<file path="src/rtl/alu_ctl_pkg.sv">
// Shared unit selects, opcodes and sequencer state type for the ALU control slice.
package alu_ctl_pkg;

  // Unit select values placed in address[15:12].
  localparam logic [3:0] MainMemEn    = 4'd0;
  localparam logic [3:0] RegisterEn   = 4'd1;
  localparam logic [3:0] InstrMemEn   = 4'd2;
  localparam logic [3:0] MatrixAluEn  = 4'd3;
  localparam logic [3:0] IntegerAluEn = 4'd4;
  localparam logic [3:0] ExecuteEn    = 4'd5;

  localparam logic [7:0] IntAdd  = 8'h10;
  localparam logic [7:0] IntSub  = 8'h11;
  localparam logic [7:0] IntMult = 8'h12;
  localparam logic [7:0] IntDiv  = 8'h13;
  localparam logic [7:0] OpStop  = 8'hFF;

  typedef enum logic [4:0] {
    StIdle, StRd1, StCap1, StRd2, StCap2,
    StSetOp, StStbOp, StSetA, StStbA, StSetB, StStbB,
    StExec, StRdRes, StCapRes, StWb, StDone, StErr, StHalt
  } seq_state_t;

  // True for the opcodes that run through the full ALU sequence.
  function automatic logic is_int_op(input logic [7:0] op);
    return (op >= IntAdd) && (op <= IntDiv);
  endfunction

endpackage

</file>
<file path="src/rtl/operand_addr_decode.sv">
// Maps an 8-bit operand/destination field onto a bus address.
module operand_addr_decode
  import alu_ctl_pkg::*;
(
  input  logic [7:0]  field_i,
  output logic [15:0] addr_o
);

  // bit7 picks the register file (16 entries) or main memory (128 entries).
  always_comb begin
    if (field_i[7]) begin
      addr_o = {RegisterEn, 8'h00, field_i[3:0]};
    end else begin
      addr_o = {MainMemEn, 5'h00, field_i[6:0]};
    end
  end

endmodule

</file>
<file path="src/rtl/int_alu_sequencer.sv">
// Runs one integer instruction at a time: fetch operands, load and fire the ALU, write back.
module int_alu_sequencer
  import alu_ctl_pkg::*;
#(
  parameter int unsigned DATA_W = 256,
  parameter int unsigned ADDR_W = 16
) (
  input  logic              Clk,
  input  logic              nReset,
  input  logic              instr_valid,
  input  logic [31:0]       instr,
  output logic              instr_ready,
  output logic              busy,
  output logic              done,
  output logic              err,
  output logic              halted,
  output logic [ADDR_W-1:0] address,
  output logic              nRead,
  output logic              nWrite,
  output logic [DATA_W-1:0] SeqDataOut,
  input  logic [DATA_W-1:0] BusDataIn,
  input  logic [DATA_W-1:0] IntAluDataOut,
  output logic              opcodeonBus,
  output logic              src1onBus,
  output logic              src2onBus
);

  localparam logic [15:0] AluAddr = {IntegerAluEn, 12'h000};

  seq_state_t        state_q, state_d;
  logic [31:0]       instr_q, instr_d;
  logic [DATA_W-1:0] op1_q, op1_d;
  logic [DATA_W-1:0] op2_q, op2_d;
  logic [DATA_W-1:0] res_q, res_d;
  logic              halt_seen_q;

  logic [7:0]  opcode;
  logic [15:0] src1_addr, src2_addr, dest_addr;

  assign opcode = instr_q[31:24];

  operand_addr_decode u_dec_src1 (.field_i(instr_q[15:8]),  .addr_o(src1_addr));
  operand_addr_decode u_dec_src2 (.field_i(instr_q[7:0]),   .addr_o(src2_addr));
  operand_addr_decode u_dec_dest (.field_i(instr_q[23:16]), .addr_o(dest_addr));

  // State and datapath registers; reset aborts any instruction in flight.
  always_ff @(posedge Clk) begin
    if (!nReset) begin
      state_q     <= StIdle;
      instr_q     <= '0;
      op1_q       <= '0;
      op2_q       <= '0;
      res_q       <= '0;
      halt_seen_q <= 1'b0;
    end else begin
      state_q     <= state_d;
      instr_q     <= instr_d;
      op1_q       <= op1_d;
      op2_q       <= op2_d;
      res_q       <= res_d;
      halt_seen_q <= (state_q == StHalt);
    end
  end

  // Next-state and operand/result capture.
  always_comb begin
    state_d = state_q;
    instr_d = instr_q;
    op1_d   = op1_q;
    op2_d   = op2_q;
    res_d   = res_q;
    unique case (state_q)
      StIdle: begin
        if (instr_valid) begin
          instr_d = instr;
          if (instr[31:24] == OpStop)        state_d = StHalt;
          else if (is_int_op(instr[31:24]))  state_d = StRd1;
          else                               state_d = StErr;
        end
      end
      StRd1:  state_d = StCap1;
      StCap1: begin
        op1_d   = BusDataIn;
        state_d = StRd2;
      end
      StRd2:  state_d = StCap2;
      StCap2: begin
        op2_d = BusDataIn;
        // Divide-by-zero is caught before the ALU is touched.
        if (opcode == IntDiv && BusDataIn == '0) state_d = StErr;
        else                                     state_d = StSetOp;
      end
      StSetOp:  state_d = StStbOp;
      StStbOp:  state_d = StSetA;
      StSetA:   state_d = StStbA;
      StStbA:   state_d = StSetB;
      StSetB:   state_d = StStbB;
      StStbB:   state_d = StExec;
      StExec:   state_d = StRdRes;
      StRdRes:  state_d = StCapRes;
      StCapRes: begin
        res_d   = IntAluDataOut;
        state_d = StWb;
      end
      StWb:     state_d = StDone;
      StDone:   state_d = StIdle;
      StErr:    state_d = StIdle;
      StHalt:   state_d = StHalt;
      default:  state_d = StIdle;
    endcase
  end

  // Bus and status outputs decoded from the current state; at most one strobe low per cycle.
  always_comb begin
    instr_ready = 1'b0;
    busy        = 1'b1;
    done        = 1'b0;
    err         = 1'b0;
    halted      = 1'b0;
    address     = '0;
    nRead       = 1'b1;
    nWrite      = 1'b1;
    SeqDataOut  = '0;
    opcodeonBus = 1'b1;
    src1onBus   = 1'b1;
    src2onBus   = 1'b1;
    unique case (state_q)
      StIdle: begin
        instr_ready = 1'b1;
        busy        = 1'b0;
      end
      StRd1: begin
        address = src1_addr;
        nRead   = 1'b0;
      end
      StCap1: address = src1_addr;
      StRd2: begin
        address = src2_addr;
        nRead   = 1'b0;
      end
      StCap2: address = src2_addr;
      StSetOp, StStbOp: begin
        address     = AluAddr;
        SeqDataOut  = {{(DATA_W-8){1'b0}}, opcode};
        opcodeonBus = (state_q != StStbOp);
      end
      StSetA, StStbA: begin
        address    = AluAddr;
        SeqDataOut = op1_q;
        src1onBus  = (state_q != StStbA);
      end
      StSetB, StStbB: begin
        address    = AluAddr;
        SeqDataOut = op2_q;
        src2onBus  = (state_q != StStbB);
      end
      StExec: begin
        address = AluAddr;
        nWrite  = 1'b0;
      end
      StRdRes: begin
        address = AluAddr;
        nRead   = 1'b0;
      end
      StCapRes: address = AluAddr;
      StWb: begin
        address    = dest_addr;
        SeqDataOut = res_q;
        nWrite     = 1'b0;
      end
      StDone: done = 1'b1;
      StErr: begin
        done = 1'b1;
        err  = 1'b1;
      end
      StHalt: begin
        busy   = 1'b0;
        halted = 1'b1;
        done   = !halt_seen_q;
      end
      default: ;
    endcase
  end

endmodule

</file>
<file path="config.mk">
export PLATFORM = ihp-sg13g2
export DESIGN_NAME = int_alu_sequencer
export DESIGN_NICKNAME = d
export VERILOG_FILES = /design/src/rtl/alu_ctl_pkg.sv /design/src/rtl/operand_addr_decode.sv /design/src/rtl/int_alu_sequencer.sv
export SDC_FILE = /design/constraint.sdc
export NUM_CORES = 2
export LEC_CHECK = 0
export ABC_AREA = 1
export BUFFER_PORTS_ARGS = -buffer_cell sg13g2_buf_2
export CAP_MARGIN = 20
export CORE_MARGIN = 35
export CORE_UTILIZATION = 59
export CTS_BUF_LIST = sg13g2_buf_8
export CTS_CLUSTER_SIZE = 6
export DETAILED_ROUTE_END_ITERATION = 10
export PLACE_DENSITY = 0.86
export SLEW_MARGIN = 10
export SYNTH_ARGS = -nofsm -noshare
export SYNTH_HDL_FRONTEND = slang
export SYNTH_SLANG_ARGS = --single-unit
</file>
<file path="constraint.sdc">
create_clock -name Clk -period 3.9 [get_ports Clk]
set_input_delay 0.78 -clock Clk [delete_from_list [all_inputs] [get_ports Clk]]
set_output_delay 0.78 -clock Clk [all_outputs]
set_load 0.05 [all_outputs]
</file>
==> summary.md <==
| Metric | Value |
|---|---|
| Status | finished, violations left |
| Failing checks | fanout limit |
| Sum Neg Setup Slack | 0 ps |
| Final Power | 19.70 mW |
| Vias per inst | 5.776 |
| Worst Setup SP | state_q[4] |
| Top cells by area, synth | dfrbpq_1 (53%), o21ai_1 (11%), a21oi_1 (9.8%), inv_1 (5.9%), nand2_1 (5.1%) |
| Unique masters post-synth | 30 |
| Root Driver | buf_8 |
| Setup slack after layout | 582.1 ps |
| Tap cells | 0 |
| WL Metal3 | 91450 um |
| Final nets | 7313 |
| CP arrival | 2540 ps |
| Max-Cap Viols | 0 |
| WL Metal2 | 97630 um |
| Antenna violations before repair | 2 |
| Fillers | 5613 |
| Reg clk slew, reported paths | 30 ps |
| Metal4 routed WL | 13750 um |
| FP Rows | 93 |
| Placed cells | 6580 |
| Area leader, netlist | dfrbpq_1 |
| Syn avg cell area | 15.44 um^2 |
| WL/cell | 30.07 um |
| Skew-Pair Late Insertion Delay | 450 ps |
| FMAX | 0.3014 GHz |
| Storage cell area | 39490 um^2 |
| Total clock sinks | 806 |
| Port Buf Inserts | 821 |
| DIE HEIGHT | 424.7 um |
| Primary FF master, synth | dfrbpq_1 |
| Worst Tran Pin Value | 554.8 ps |
| Slew margin rel. | 0.7787 |
| Final HPWL DP | 168500 um |
| Synth Instances | 4807 |
| Drt first pass iters | 5 |
| Worst setup path category | reg -> out |
| Power density cells | 217.9 nW/um^2 |
| Share of cells above drive strength 1 | 0.1750 |
| GPL Wtd Cong | 0.6262 |
| Die area | 180400 um^2 |
| I/O Pins | 829 |
| Finished Layout Cells | 6772 |
| Final setup viols | 0 |
| CTS buffer count | 184 |
| Area of the mapped netlist | 74240 um^2 |
| Area of the multi-input gates | 24730 um^2 |
| CTS tree | done |
| Post-CTS Setup Inserts | 0 |
| Pin count of the biggest net entering global routing | 17 |
| Core Region | 124500 um^2 |
| #FFs+latches synth | 806 |
| Max-fanout violation count | 1 |
| All-Layer GR Usage | 0.1404 |
| Chip width | 424.7 um |
| Initial core utilization | 0.5962 |
| HP Start | op2_q[88] |
| Clk buf depth | 4 |
| Post-DRT Antenna Nets | 0 |
| Antenna diode count | 0 |
| Critical Path RT | 3120 ps |
| Crit Path Max Fanout | 8 |
| Via count | 39.12k |
| DR DRC count | 0 |
| Post-CTS Hold Buffers | 0 |
| Synth Warn # | 1 |
| H-tree lvl count | 5 |
| Sequential share of the synthesized area | 0.5319 |
| Worst min-delay path class | reg -> reg |
| Critical Path Source Type | flip-flop |
| Worst reg2reg path startpoint | state_q[1] |
| RSZ-0062 raised after global routing | no |
| Final worst-path cycle share | 0.8507 |
| Post-CTS sizing | 0 |
| Final hold violations | 0 |
| Clock Skews | 27.49 ps |
| Pins Over Slew Limit | 0 |
| Total grt overflow | 0 |
| Top cell type's share of synthesized area | 0.5319 |
| Iteration-0 DRC Markers | 2781 |
| Leak Pwr | 2692 nW |
| First-pass GRT wire length | 288000 um |
| Tmin final | 3318 ps |
| Crit end category | primary output |
| Syn-to-layout area delta | 21.77% |
| Total wire length | 203600 um |
| DP Worst Slack | 1037 ps |
| Worst vdd ir | 0.005697 V |
| Vias in the first global route | 37.49k |
==> layout by cell type (no fill, tap or decap), types with 5 or more instances in the layout <==
master / count
dfrbpq_1: 806
a21oi_2: 10
tielo: 7
nor3_1: 8
inv_1: 809
inv_2: 5
tiehi: 806
nand2_1: 520
nand4_1: 6
nand2_2: 123
nand3_1: 191
a21oi_1: 798
nor2_1: 151
buf_2: 836
a22oi_1: 96
buf_1: 499
buf_8: 194
o21ai_1: 884
nor2_2: 9
==> per-layer routing <==
layer | share of wire | vias up | GRT usage
Metal4 | 0.068 | 42 | 0.01035
Metal1 | - | 19410 | -
Metal3 | 0.45 | 1806 | 0.2274
Metal5 | 0.0039 | - | 0.001360
Metal2 | 0.48 | 17860 | 0.3329
==> registers in the layout (all words and copies together) (netlist names) <==
register,count
op2_q,256
res_q,256
op1_q,256
instr_q,32
state_q,5
halt_seen_q,1
==> cell type report <==
type | instances | share of cell area
Inverter | 818 | 0.04975
Sequential cell | 806 | 0.4368
Timing Repair Buffer | 1338 | 0.1247
Multi-Input combinational cell | 2805 | 0.2735
Clock inverter | 1 | 0.0001204
Tie cell | 813 | 0.06527
Clock buffer | 191 | 0.04983
==> cell usage after synthesis (10+ instances only) <==
master,instances
a21oi_1,798
a21oi_2,10
a22oi_1,96
buf_1,100
buf_16,21
buf_2,75
buf_4,120
buf_8,60
dfrbpq_1,806
inv_1,809
nand2_1,520
nand2_2,123
nand3_1,191
nor2_1,151
o21ai_1,884
==> cells by family (layout without fill, tap and decap cells) <==
group,Yosys count,count (layout),synth area share
compound gates,1788,1788,0.2215
buf+inv,1194,2348,0.1349
other cells,2,813,0.0001955
flops,806,806,0.5319
simple gates,1017,1017,0.1115
==> path summary, 6_finish.rpt <==
kind,end,slack (ps),depth (start not counted)
setup reg to reg,op1_q[154],1570,14
hold reg to reg,op2_q[88],280,2
setup / recovery,SeqDataOut[244],580,10
hold / removal,op2_q[88],280,2
==> report_power, final <==
| group | internal (mW) | switching [mW] |
|---|---|---|
| clock | 3.60 | 2.37 |
| sequential | 12.0 | 0.232 |
| combinational | 0.483 | 1.01 |
| total | 16.1 | 3.61 |
==> worst max-delay path: stages, from the launching register on <==
cell	delay (ps)
dfrbpq_1	290
nor3_2	110
nand2_1	60
inv_1	60
nor2_2	290
buf_1	300
buf_2	190
buf_1	250
buf_1	250
o21ai_1	130
buf_2	170
==> through the flow <==
step                      cell area (um^2)  hold slack [ps]  utilization
final                                90410            282.8       0.7260
after global routing                 90410            297.3       0.7260
after CTS                            90410            285.8       0.7260
after detailed placement             85890            277.8       0.6897
after global placement               85890            274.2       0.6897
after floorplan                      80130            266.1            -
Note: power is estimated with default switching activity, not from simulation.
